**config.mk**
```make
export PLATFORM = ihp-sg13g2
export DESIGN_NAME = register_file
export DESIGN_NICKNAME = d
export VERILOG_FILES = /design/src/rtl/register_file.sv
export SDC_FILE = /design/constraint.sdc
export NUM_CORES = 1
export LEC_CHECK = 0
export BUFFER_PORTS_ARGS = -buffer_cell sg13g2_buf_4
export CAP_MARGIN = 20
export CORE_MARGIN = 25
export CORE_UTILIZATION = 50
export CTS_BUF_LIST = sg13g2_buf_4 sg13g2_buf_8
export DETAILED_ROUTE_END_ITERATION = 10
export PLACE_DENSITY = 0.68
export SYNTH_ARGS = -nofsm -noshare
export SYNTH_HDL_FRONTEND = slang
export SYNTH_SLANG_ARGS = --single-unit
```
**constraint.sdc**
```tcl
create_clock -name clk -period 3.1 [get_ports clk]
set_input_delay 0.62 -clock clk [delete_from_list [all_inputs] [get_ports clk]]
set_output_delay 0.62 -clock clk [all_outputs]
set_load 0.01 [all_outputs]
```
**src/rtl/register_file.sv**
```systemverilog
// register_file: DEPTH x WIDTH register bank with one byte-masked write port
// and two independent registered read ports. A read of the address being
// written in the same cycle returns the post-write value. When ZERO_REG=1,
// address 0 is hardwired to zero.
module register_file #(
  parameter  int WIDTH    = 8,
  parameter  int DEPTH    = 16,
  parameter  int ZERO_REG = 1,
  localparam int AW       = $clog2(DEPTH),
  localparam int LANES    = WIDTH / 8
) (
  input  logic             clk,
  input  logic             rst,
  input  logic             wen,
  input  logic [LANES-1:0] wmask,
  input  logic [AW-1:0]    waddr,
  input  logic [WIDTH-1:0] in,
  input  logic             ren_a,
  input  logic [AW-1:0]    raddr_a,
  output logic [WIDTH-1:0] out_a,
  input  logic             ren_b,
  input  logic [AW-1:0]    raddr_b,
  output logic [WIDTH-1:0] out_b
);

  logic [WIDTH-1:0] mem_reg [DEPTH];
  logic [WIDTH-1:0] merged_next;
  logic [WIDTH-1:0] read_a_next;
  logic [WIDTH-1:0] read_b_next;
  logic [WIDTH-1:0] out_a_reg;
  logic [WIDTH-1:0] out_b_reg;
  logic             waddr_zero;
  logic             write_ok;

  // Address 0 swallows writes only when it is the hardwired zero register.
  assign waddr_zero = (ZERO_REG != 0) && (waddr == '0);
  assign write_ok   = wen && !waddr_zero;

  // Post-write word at waddr: enabled lanes from in, others from storage.
  // The same word feeds both the storage update and the forwarding path,
  // so a forwarded read always matches a later read of that address.
  genvar gi;
  generate
    for (gi = 0; gi < LANES; gi++) begin : g_lane
      assign merged_next[8*gi +: 8] = wmask[gi] ? in[8*gi +: 8]
                                                : mem_reg[waddr][8*gi +: 8];
    end
  endgenerate

  // Storage update: reset clears every word, otherwise merge the write.
  always_ff @(posedge clk) begin
    if (rst) begin
      for (int i = 0; i < DEPTH; i++) begin
        mem_reg[i] <= '0;
      end
    end else if (write_ok) begin
      mem_reg[waddr] <= merged_next;
    end
  end

  // Port A read value: storage, forwarded write, then the zero override.
  always_comb begin
    read_a_next = mem_reg[raddr_a];
    if (wen && (raddr_a == waddr)) begin
      read_a_next = merged_next;
    end
    if ((ZERO_REG != 0) && (raddr_a == '0)) begin
      read_a_next = '0;
    end
  end

  // Port B read value: same priority as port A.
  always_comb begin
    read_b_next = mem_reg[raddr_b];
    if (wen && (raddr_b == waddr)) begin
      read_b_next = merged_next;
    end
    if ((ZERO_REG != 0) && (raddr_b == '0)) begin
      read_b_next = '0;
    end
  end

  // Output registers: cleared by reset, loaded on enable, otherwise held.
  always_ff @(posedge clk) begin
    if (rst) begin
      out_a_reg <= '0;
      out_b_reg <= '0;
    end else begin
      if (ren_a) begin
        out_a_reg <= read_a_next;
      end
      if (ren_b) begin
        out_b_reg <= read_b_next;
      end
    end
  end

  assign out_a = out_a_reg;
  assign out_b = out_b_reg;

endmodule

```
# Word-level counts from Yosys, hierarchy flattened
# Memory sizes are Yosys's and may differ from the RTL's.
# Cells that the tools add are included.
[totals]
reg_bits = 16
latchBits = 0
ramBits = 128
romBits = 0
input_bits = 26
out_inout_bits = 16
memories = 1
[classes]
n_addsub = 0
multipliers = 0
div_mod_pow = 0
magnitude_cmp = 0
n_eq_ne = 2
shifts = 0
muxes = 13
bitwise_logic = 0
n_reduce_logical = 8
[memory_table]
columns = ["memory", "words", "word_bits", "rd", "rd_clocked_by_memory_dff", "wr", "line", "source"]
rows = [
  ["mem_reg", 16, 8, 3, 0, 16, "26", "logic [WIDTH-1:0] mem_reg [DEPTH];"],
]
[op_table]
columns = ["cell", "count"]
rows = [
  ["two-way mux 8 bit", 6],
  ["zero test 4 bit", 3],
  ["== test 4 bit", 2],
  ["OR reduction 8 bit", 1],
  ["two-way mux 1 bit", 6],
  ["two-way mux 4 bit", 1],
  ["logical AND 1 bit", 3],
  ["zero test 1 bit", 1],
]

# Depth between registers and ports, before layout
# Gate-level depths: netlist of the first run.
[logic_depth]
ltp_word = 8
mapped_depth = 10
ltp_nobuf = 6

# Worst setup path before layout of the first run
# OpenSTA, ideal clock, no wires.
[synth_path]
path_type = "input to register"
startpoint = "input port waddr[1]"
endpoint = "register out_a_reg[5] (netlist: out_a[5])"
setup_ns = 0.119
t_arrival_ns = 1.570
required_time_ns = 2.981
path_slack_ns = 1.411
cell_stages = 9
path_cell_list = "buf_16 > buf_16 > mux4_1 > a21o_1 > a221oi_1 > a21o_1 > buf_4 > a221oi_1 > a21o_1"
[synth_via]
elab_chain_len = 4
elab_cells_between_ends = 6
cone_classes = "eq/ne: 1; mux: 3; reduce/logical: 1; memory: 1"
[synth_rtl]
columns = ["item", "line", "source"]
rows = [
  ["from (decl)", "16", "input logic [AW-1:0] waddr,"],
  ["memory read (16 x 8 bit) or == test 4 bit (tied branches)", "-", ""],
  ["two-way mux 8 bit or logical AND 1 bit (tied branches)", "45, 64", ""],
  ["two-way mux 8 bit (*)", "64", "if (wen && (raddr_a == waddr)) begin"],
  ["two-way mux 8 bit (*)", "67", "if ((ZERO_REG != 0) && (raddr_a == '0)) begin"],
  ["to (signal assigned)", "90", "out_a_reg <= read_a_next;"],
  ["to (decl)", "30", "logic [WIDTH-1:0] out_a_reg;"],
]
# Every way passes the cells marked *; elsewhere a longest branch is shown, timed or not.
# A chain may end at the register's enable or synchronous reset.

==> results of run 1 <==
## Yosys cell counts
cell and count:
sg13g2_dfrbpq_1 136, sg13g2_o21ai_1 135, sg13g2_nand3b_1 122, sg13g2_mux2_1 65, sg13g2_nand2_1 57, sg13g2_mux4_1 44, sg13g2_buf_2 34, sg13g2_a22oi_1 33
sg13g2_buf_1 33, sg13g2_nand2b_1 33, sg13g2_a21oi_1 29, sg13g2_nor2_1 21, sg13g2_a221oi_1 19, sg13g2_nor2b_1 18, sg13g2_and2_1 16, sg13g2_buf_4 14
sg13g2_nand4_1 14, sg13g2_buf_8 12, sg13g2_nand3_1 11, sg13g2_nand2_2 9, sg13g2_nor3_1 8, sg13g2_inv_1 7, sg13g2_xor2_1 6, sg13g2_a21o_1 5
sg13g2_buf_16 4, sg13g2_nor3_2 4, sg13g2_and3_1 3, sg13g2_and3_2 3, sg13g2_or3_1 3, sg13g2_or4_1 3, sg13g2_inv_2 2, sg13g2_nor2b_2 2
sg13g2_or2_1 2, sg13g2_xnor2_1 2, sg13g2_nor2_2 1, sg13g2_tiehi 1
## cells by family after synthesis
family | after synthesis
DFF | 136
other | 1
and+or+nand+nor | 330
AOI/OAI and AO/OA | 221
muxes | 109
buffers and inverters | 106
xor gates and xnor gates | 8
## layout by cell type (no fill, tap or decap), types with 6 or more instances in the layout
master,n
sg13g2_a21oi_1,29
sg13g2_nand3_1,11
sg13g2_nand2b_1,33
sg13g2_tiehi,136
sg13g2_and2_1,16
sg13g2_nand2_2,9
sg13g2_mux2_1,65
sg13g2_nand2_1,57
sg13g2_mux4_1,44
sg13g2_a22oi_1,33
sg13g2_dfrbpq_1,136
sg13g2_buf_8,49
sg13g2_inv_1,15
sg13g2_nand4_1,14
sg13g2_nor2_1,21
sg13g2_o21ai_1,135
sg13g2_buf_1,107
sg13g2_nor3_1,8
sg13g2_xor2_1,6
sg13g2_buf_4,41
sg13g2_a221oi_1,19
sg13g2_nor2b_1,18
sg13g2_nand3b_1,122
## area by class of cell
class / instances / area, µm² / area share
clock buffer: 49 / 1160 / 0.0612
clock inverter: 8 / 43.5 / 0.00231
timing repair buffer: 151 / 1400 / 0.0741
inverter: 9 / 52.6 / 0.00279
multi-input combinational: 668 / 8580 / 0.455
sequential: 136 / 6660 / 0.353
tie: 136 / 987 / 0.0523
## worst max-delay path by stage
stage	from	end	slack (ns)
after CTS	waddr[1]	mem_reg[13][7]$_SDFFCE_PN0P_	0.94
after global placement	waddr[1]	mem_reg[13][7]$_SDFFCE_PN0P_	0.69
after global routing	waddr[1]	mem_reg[13][7]$_SDFFCE_PN0P_	0.80
final	waddr[1]	mem_reg[13][7]$_SDFFCE_PN0P_	0.93
after floorplan	waddr[1]	out_a[5]$_SDFFE_PP0P_	1.41
after detailed placement	waddr[1]	mem_reg[14][7]$_SDFFCE_PN0P_	0.62
## metal layers
metal	track usage	vias up	part of all wire
Metal4	0.00376	16	0.049
Metal2	0.218	3747	0.48
Metal5	0.000703	-	0.0043
Metal1	-	3854	-
Metal3	0.155	287	0.46
## metrics by stage
stage	setup WS (ns)	area, µm²
2_1_floorplan	1.41	17500
5_1_grt	0.796	18900
4_1_cts	0.942	18900
6_report	0.925	18900
3_3_place_gp	0.691	17700
3_5_place_dp	0.622	17700
## report_power, final
part	internal (µW)	switching (µW)	total [µW]
registers	2400	13.2	2420
logic	177	190	367
clock network	1160	586	1750
total	3740	789	4530
## critical path, cell delays in order
cell,delay (ns)
sg13g2_buf_4,0.09
sg13g2_buf_1,0.20
sg13g2_buf_1,0.19
sg13g2_buf_1,0.24
sg13g2_mux2_1,0.21
sg13g2_a22oi_1,0.09
sg13g2_nand4_1,0.21
sg13g2_nand2_2,0.17
sg13g2_buf_1,0.22
sg13g2_o21ai_1,0.10
==> metrics.txt, run 1 <==
# TYPE chip_impl_metric gauge
chip_impl_metric{name="layout-area-overhead-vs-synth",unit="%"} 14.3
chip_impl_metric{name="fp.dieArea",unit="mm²"} 0.0537
chip_impl_metric{name="antenna_cells",unit=""} 0
chip_impl_metric{name="finalWeightedCongestion",unit=""} 0.523
chip_impl_metric{name="timing.critical_path.fanout_max",unit=""} 8
chip_impl_metric{name="yosysWarningCount",unit=""} 1
chip_impl_metric{name="max_fanout_violation_count",unit=""} 1
chip_impl_info{name="r2r_start",value="mem_reg[1][0]$_SDFFCE_PN0P_"} 1
chip_impl_metric{name="tritoncts_num_sinks",unit=""} 136
chip_impl_metric{name="yosysSeqAreaShare",unit=""} 0.403
chip_impl_metric{name="number_of_nets_with_antenna_violations_after_detailed_routing",unit=""} 0
chip_impl_metric{name="vias",unit=""} 7904
chip_impl_metric{name="detailedPlacementHpwl",unit="µm"} 29900
chip_impl_metric{name="fmaxAchievable",unit="MHz"} 460
chip_impl_info{name="violated_checks",value="fanout limit"} 1
chip_impl_metric{name="detail_route.wl_per_cell",unit="µm"} 33.0
chip_impl_metric{name="fin_hold_ws",unit="ns"} 0.283
chip_impl_metric{name="cellLeakagePower",unit="µW"} 0.933
chip_impl_info{name="synth_top_cell_by_area",value="sg13g2_dfrbpq_1"} 1
chip_impl_metric{name="power_density_cells",unit="mW/mm²"} 240
chip_impl_metric{name="timing.clock.skew",unit="ns"} 0.0113
chip_impl_metric{name="routed_wl",unit="µm"} 38200
chip_impl_metric{name="cts_resized",unit=""} 0
chip_impl_metric{name="die_width",unit="µm"} 232
chip_impl_metric{name="drt-metal2-wl",unit="µm"} 18500
chip_impl_metric{name="post-cts-setup-buffer-count",unit=""} 0
chip_impl_metric{name="drt_iter0_drc",unit=""} 620
chip_impl_metric{name="drt_first_pass_iters",unit=""} 5
chip_impl_metric{name="worst_supply_voltage_drop_on_vdd",unit="mV"} 4.98
chip_impl_metric{name="post-layout-total-power",unit="µW"} 4530
chip_impl_metric{name="cts_max_level",unit=""} 5
chip_impl_metric{name="detailroute.wirelength.metal4",unit="µm"} 1890
chip_impl_metric{name="worst_slew_pin_slew",unit="ns"} 0.454
chip_impl_metric{name="nets",unit=""} 1177
chip_impl_info{name="tritoncts",value="built"} 1
chip_impl_metric{name="netlist-cell-type-count",unit=""} 36
chip_impl_metric{name="report.final.setup_viol",unit=""} 0
chip_impl_info{name="ys_top_cells_by_area",value="sg13g2_dfrbpq_1 (40%), sg13g2_mux4_1 (10%), sg13g2_nand3b_1 (9.4%)"} 1
chip_impl_info{name="grt_setup_unrepaired",value="no"} 1
chip_impl_metric{name="timing.final.crit_period",unit="ns"} 2.17
chip_impl_metric{name="grt_first_pass_wirelength",unit="µm"} 57300
chip_impl_metric{name="fp-row-count",unit=""} 47
chip_impl_info{name="worstHoldEndpoint",value="out_b[1]$_SDFFE_PP0P_"} 1
chip_impl_info{name="worstReg2RegEnd",value="mem_reg[8][0]$_SDFFCE_PN0P_"} 1
chip_impl_metric{name="final_core_utilization",unit=""} 0.587
chip_impl_metric{name="layout-drive-gt1-share",unit=""} 0.0985
chip_impl_metric{name="globalRouteOverflowTotal",unit=""} 0
chip_impl_metric{name="synth_xor_area_frac",unit=""} 0.00703
chip_impl_metric{name="well_tap_count",unit=""} 0
chip_impl_info{name="clk_root_buffer_cell",value="sg13g2_buf_8"} 1
chip_impl_info{name="run_status",value="finished with violations"} 1
chip_impl_metric{name="dr_wl_metal3",unit="µm"} 17700
chip_impl_metric{name="synth.area.mux_share",unit=""} 0.173
chip_impl_metric{name="grt_start_max_net_pins",unit=""} 17
chip_impl_metric{name="ctsLongestPathBuffers",unit=""} 3
chip_impl_metric{name="setup.reg_to_reg.worst_slack",unit="ns"} 1.63
chip_impl_metric{name="remaining_drc_errors",unit=""} 0
chip_impl_info{name="criticalPathCategory",value="primary input to flip-flop"} 1
chip_impl_metric{name="layout.filler_cells",unit=""} 1700
chip_impl_metric{name="cp.arrival",unit="ns"} 2.36
chip_impl_metric{name="finish.cell_count_without_fillers",unit=""} 1157
chip_impl_metric{name="place_inst",unit=""} 1100
chip_impl_metric{name="ys_ff_latch",unit=""} 136
chip_impl_metric{name="ctsHoldBuffers",unit=""} 0
chip_impl_metric{name="synthesis.area_per_instance",unit="µm²"} 18.1
chip_impl_info{name="hold_path_startpoint",value="out_b[1]$_SDFFE_PP0P_"} 1
chip_impl_metric{name="vias_per_cell",unit=""} 6.83
chip_impl_metric{name="worstSkewPairLatency",unit="ns"} 0.31
chip_impl_info{name="worstHoldPathType",value="flip-flop to flip-flop"} 1
chip_impl_info{name="timing.critical_path.from_type",value="primary input"} 1
chip_impl_metric{name="number_of_flip_flops_in_the_largest_register",unit=""} 120
chip_impl_metric{name="totalNegativeSetupSlack",unit="ns"} 0
chip_impl_metric{name="report.final.slew_viol_count",unit=""} 0
chip_impl_metric{name="core_region_area",unit="mm²"} 0.0321
chip_impl_metric{name="layout_worst_path_cycle_share",unit=""} 0.702
chip_impl_metric{name="first_global_vias",unit=""} 7891
chip_impl_metric{name="timing.final.hold_violations",unit=""} 0
chip_impl_metric{name="drv.max_cap_violation_count",unit=""} 0
chip_impl_metric{name="slew_headroom",unit=""} 0.819
chip_impl_metric{name="fp.dieH",unit="µm"} 232
chip_impl_metric{name="boundaryPins",unit=""} 42
chip_impl_metric{name="synthesis.instances",unit=""} 911
chip_impl_info{name="main_combinational_cell_family_by_area_after_synthesis",value="simple AND/OR/NAND/NOR gates"} 1
chip_impl_metric{name="initial_core_utilization",unit=""} 0.514
chip_impl_metric{name="io_buffer_count",unit=""} 41
chip_impl_metric{name="worst-r2r-cell-count",unit=""} 7
chip_impl_metric{name="area_fraction_of_the_dominant_cell_type_after_synthesis",unit=""} 0.403
chip_impl_metric{name="hold_path_depth",unit=""} 2
chip_impl_metric{name="netlist_area",unit="mm²"} 0.0165
chip_impl_metric{name="cts_inserted_buffers",unit=""} 49
chip_impl_metric{name="synth_compound_gate_area_share",unit=""} 0.132
chip_impl_metric{name="grt_antenna_before_repair",unit=""} 0
chip_impl_info{name="endpoint_kind",value="flip-flop"} 1
chip_impl_metric{name="critPathRequiredTime",unit="ns"} 3.28
chip_impl_metric{name="synth_simple_gate_area_frac",unit=""} 0.207
chip_impl_metric{name="path_clk_slew",unit="ns"} 0.02
chip_impl_metric{name="grt_usage",unit=""} 0.0926
Note: power is estimated with default switching activity, not from simulation.
==> inputs of run 2 (changes only) <==
Clock period 3.1 ns to 2.1 ns, I/O delays scaled along.
==> run 2 against run 1 <==
- the run still ends with fanout limit unresolved
- die area unchanged
- highest routed layer unchanged
- clock skew grew 0.00065 ns
- routed wire length up 4.6%
- non-clock buffer count up 15
- core utilization up 0.76 points
- clock power is 49% higher
- sequential share of layout area down 0.45 points
- sequential cell count did not move
- sequential power increased by 48%
- cell count rose by 1.3%
==> metrics.txt, run 2 (same netlist as run 1, synthesis figures left out) <==
# TYPE chip_impl_metric gauge
chip_impl_info{name="run_status",value="finished with violations"} 1
chip_impl_info{name="violated_checks",value="fanout limit"} 1
chip_impl_metric{name="vias",unit=""} 8006
chip_impl_metric{name="grt_usage",unit=""} 0.0969
chip_impl_metric{name="nets",unit=""} 1192
chip_impl_metric{name="preCtsSetupSlack",unit="ns"} 0.155
chip_impl_metric{name="timing.final.hold_violations",unit=""} 0
chip_impl_metric{name="report.final.setup_viol",unit=""} 0
chip_impl_metric{name="switching_share",unit=""} 0.179
chip_impl_metric{name="tritoncts_num_sinks",unit=""} 136
chip_impl_metric{name="well_tap_count",unit=""} 0
chip_impl_info{name="r2r_start",value="mem_reg[3][7]$_SDFFCE_PN0P_"} 1
chip_impl_info{name="hold_path_startpoint",value="out_a[1]$_SDFFE_PP0P_"} 1
chip_impl_metric{name="critPathRequiredTime",unit="ns"} 2.27
chip_impl_metric{name="worstSkewPairLatency",unit="ns"} 0.31
chip_impl_metric{name="fp.dieH",unit="µm"} 232
chip_impl_metric{name="ctsHoldBuffers",unit=""} 0
chip_impl_metric{name="layout_worst_path_cycle_share",unit=""} 0.784
chip_impl_metric{name="vias_per_cell",unit=""} 6.83
chip_impl_info{name="tritoncts",value="built"} 1
chip_impl_metric{name="drt_iter0_drc",unit=""} 617
chip_impl_metric{name="detailedPlacementHpwl",unit="µm"} 30700
chip_impl_metric{name="boundaryPins",unit=""} 42
chip_impl_info{name="critical_path.startpoint",value="waddr[1]"} 1
chip_impl_metric{name="finalWeightedCongestion",unit=""} 0.525
chip_impl_metric{name="post-cts-setup-buffer-count",unit=""} 0
chip_impl_info{name="layout_common_cells",value="sg13g2_dfrbpq_1 (136), sg13g2_tiehi (136), sg13g2_o21ai_1 (135), sg13g2_nand3b_1 (122), sg13g2_buf_1 (102)"} 1
chip_impl_metric{name="max_fanout_violation_count",unit=""} 1
chip_impl_metric{name="drv.max_cap_violation_count",unit=""} 0
chip_impl_metric{name="power_density_cells",unit="mW/mm²"} 353
chip_impl_metric{name="path_clk_slew",unit="ns"} 0.02
chip_impl_metric{name="core_region_area",unit="mm²"} 0.0321
chip_impl_metric{name="timing.final.crit_period",unit="ns"} 1.65
chip_impl_metric{name="fin_hold_ws",unit="ns"} 0.285
chip_impl_info{name="clk_root_buffer_cell",value="sg13g2_buf_8"} 1
chip_impl_metric{name="fp.dieArea",unit="mm²"} 0.0537
chip_impl_metric{name="switching_power",unit="µW"} 1200
chip_impl_metric{name="antenna_cells",unit=""} 0
chip_impl_metric{name="number_of_flip_flops_in_the_largest_register",unit=""} 120
chip_impl_metric{name="cts_max_level",unit=""} 5
chip_impl_metric{name="timing.critical_path.fanout_max",unit=""} 8
chip_impl_metric{name="final_setup_margin",unit="ns"} 0.454
chip_impl_metric{name="cellLeakagePower",unit="µW"} 0.922
chip_impl_metric{name="routed_wl",unit="µm"} 39900
chip_impl_metric{name="layout-drive-gt1-share",unit=""} 0.114
chip_impl_metric{name="ctsLongestPathBuffers",unit=""} 3
chip_impl_metric{name="intPower",unit="µW"} 5540
chip_impl_metric{name="io_buffer_count",unit=""} 41
chip_impl_info{name="grt_setup_unrepaired",value="no"} 1
chip_impl_metric{name="slew_headroom",unit=""} 0.824
chip_impl_info{name="criticalPathCategory",value="primary input to flip-flop"} 1
chip_impl_info{name="endpoint_kind",value="flip-flop"} 1
chip_impl_metric{name="timing.clock.skew",unit="ns"} 0.0120
chip_impl_metric{name="initial_core_utilization",unit=""} 0.514
chip_impl_metric{name="worst-r2r-cell-count",unit=""} 7
chip_impl_metric{name="hold_path_depth",unit=""} 2
chip_impl_metric{name="grt_antenna_before_repair",unit=""} 0
chip_impl_metric{name="power.clock.fraction",unit=""} 0.386
chip_impl_metric{name="fp-row-count",unit=""} 47
chip_impl_metric{name="grt_first_pass_wirelength",unit="µm"} 59500
chip_impl_metric{name="report.final.slew_viol_count",unit=""} 0
chip_impl_metric{name="combinationalPowerShare",unit=""} 0.085
chip_impl_metric{name="first_global_vias",unit=""} 8122
chip_impl_info{name="worstHoldPathType",value="flip-flop to flip-flop"} 1
chip_impl_metric{name="number_of_nets_with_antenna_violations_after_detailed_routing",unit=""} 0
chip_impl_metric{name="cts_inserted_buffers",unit=""} 49
chip_impl_metric{name="worst_supply_voltage_drop_on_vdd",unit="mV"} 5.18
chip_impl_metric{name="cts_resized",unit=""} 0
chip_impl_info{name="timing.critical_path.from_type",value="primary input"} 1
chip_impl_metric{name="detail_route.wl_per_cell",unit="µm"} 34.1
chip_impl_metric{name="seqPwrFrac",unit=""} 0.529
chip_impl_metric{name="fmaxAchievable",unit="MHz"} 608
chip_impl_metric{name="drt_first_pass_iters",unit=""} 4
chip_impl_metric{name="die_width",unit="µm"} 232
chip_impl_metric{name="layout-area-overhead-vs-synth",unit="%"} 15.8
chip_impl_metric{name="globalRouteOverflowTotal",unit=""} 0
chip_impl_metric{name="remaining_drc_errors",unit=""} 0
chip_impl_metric{name="grt_start_max_net_pins",unit=""} 17
chip_impl_metric{name="cp.arrival",unit="ns"} 1.82
chip_impl_metric{name="totalNegativeSetupSlack",unit="ns"} 0
chip_impl_metric{name="worst_slew_pin_slew",unit="ns"} 0.441
run 2: cell types whose count changed in the layout (fill, tap and decap cells not counted), sizes merged:
cell / previous run / this run
buf: 200 / 215
run 2: cell type report:
type	count	area (µm²)
Timing Repair Buffer	166	1640
Clock inverter	8	43.5
Sequential cell	136	6660
Multi-Input combinational cell	668	8580
Inverter	9	52.6
Fill cell	1679	13000
Tie cell	136	987
Clock buffer	49	1160
run 2: power by group through the flow:
stage               registers (µW)  clock network (µW)  logic, µW
detailed placement            3600                   0        556
global route                  3570                2740        606
CTS                           3570                2610        559
floorplan                     3590                   0        449
global placement              3590                   0        555
finish                        3570                2610        574
run 2: metrics by stage:
stage               std cells  area [µm²]  total power (µW)  utilization
finish                   1172       19100              6750        0.595
global route             1172       19100              6920        0.595
CTS                      1172       19100              6740        0.595
detailed placement       1115       17900              4150        0.558
global placement         1115       17900              4150        0.558
floorplan                1046       17500              4040            -
run 2: final timing paths:
check | to | slack [ns]
max | out_b[6]$_SDFFE_PP0P_ | 0.45
min | out_a[1]$_SDFFE_PP0P_ | 0.29
max reg2reg | mem_reg[11][7]$_SDFFCE_PN0P_ | 0.75
min reg2reg | out_a[1]$_SDFFE_PP0P_ | 0.29
run 2: critical path: stages:
cell and delay [ns]:
sg13g2_buf_4 0.09, sg13g2_buf_2 0.15, sg13g2_buf_1 0.21, sg13g2_mux2_1 0.21, sg13g2_a221oi_1 0.16, sg13g2_o21ai_1 0.08, sg13g2_o21ai_1 0.14, sg13g2_buf_1 0.24
sg13g2_a221oi_1 0.12
run 2: per-layer routing:
layer / track usage / vias to the layer above / routed length [µm]
Metal5: 0 / - / 22
Metal4: 0.00473 / 4 / 1720
Metal3: 0.165 / 226 / 19100
Metal2: 0.224 / 3883 / 19100
Metal1: - / 3893 / -
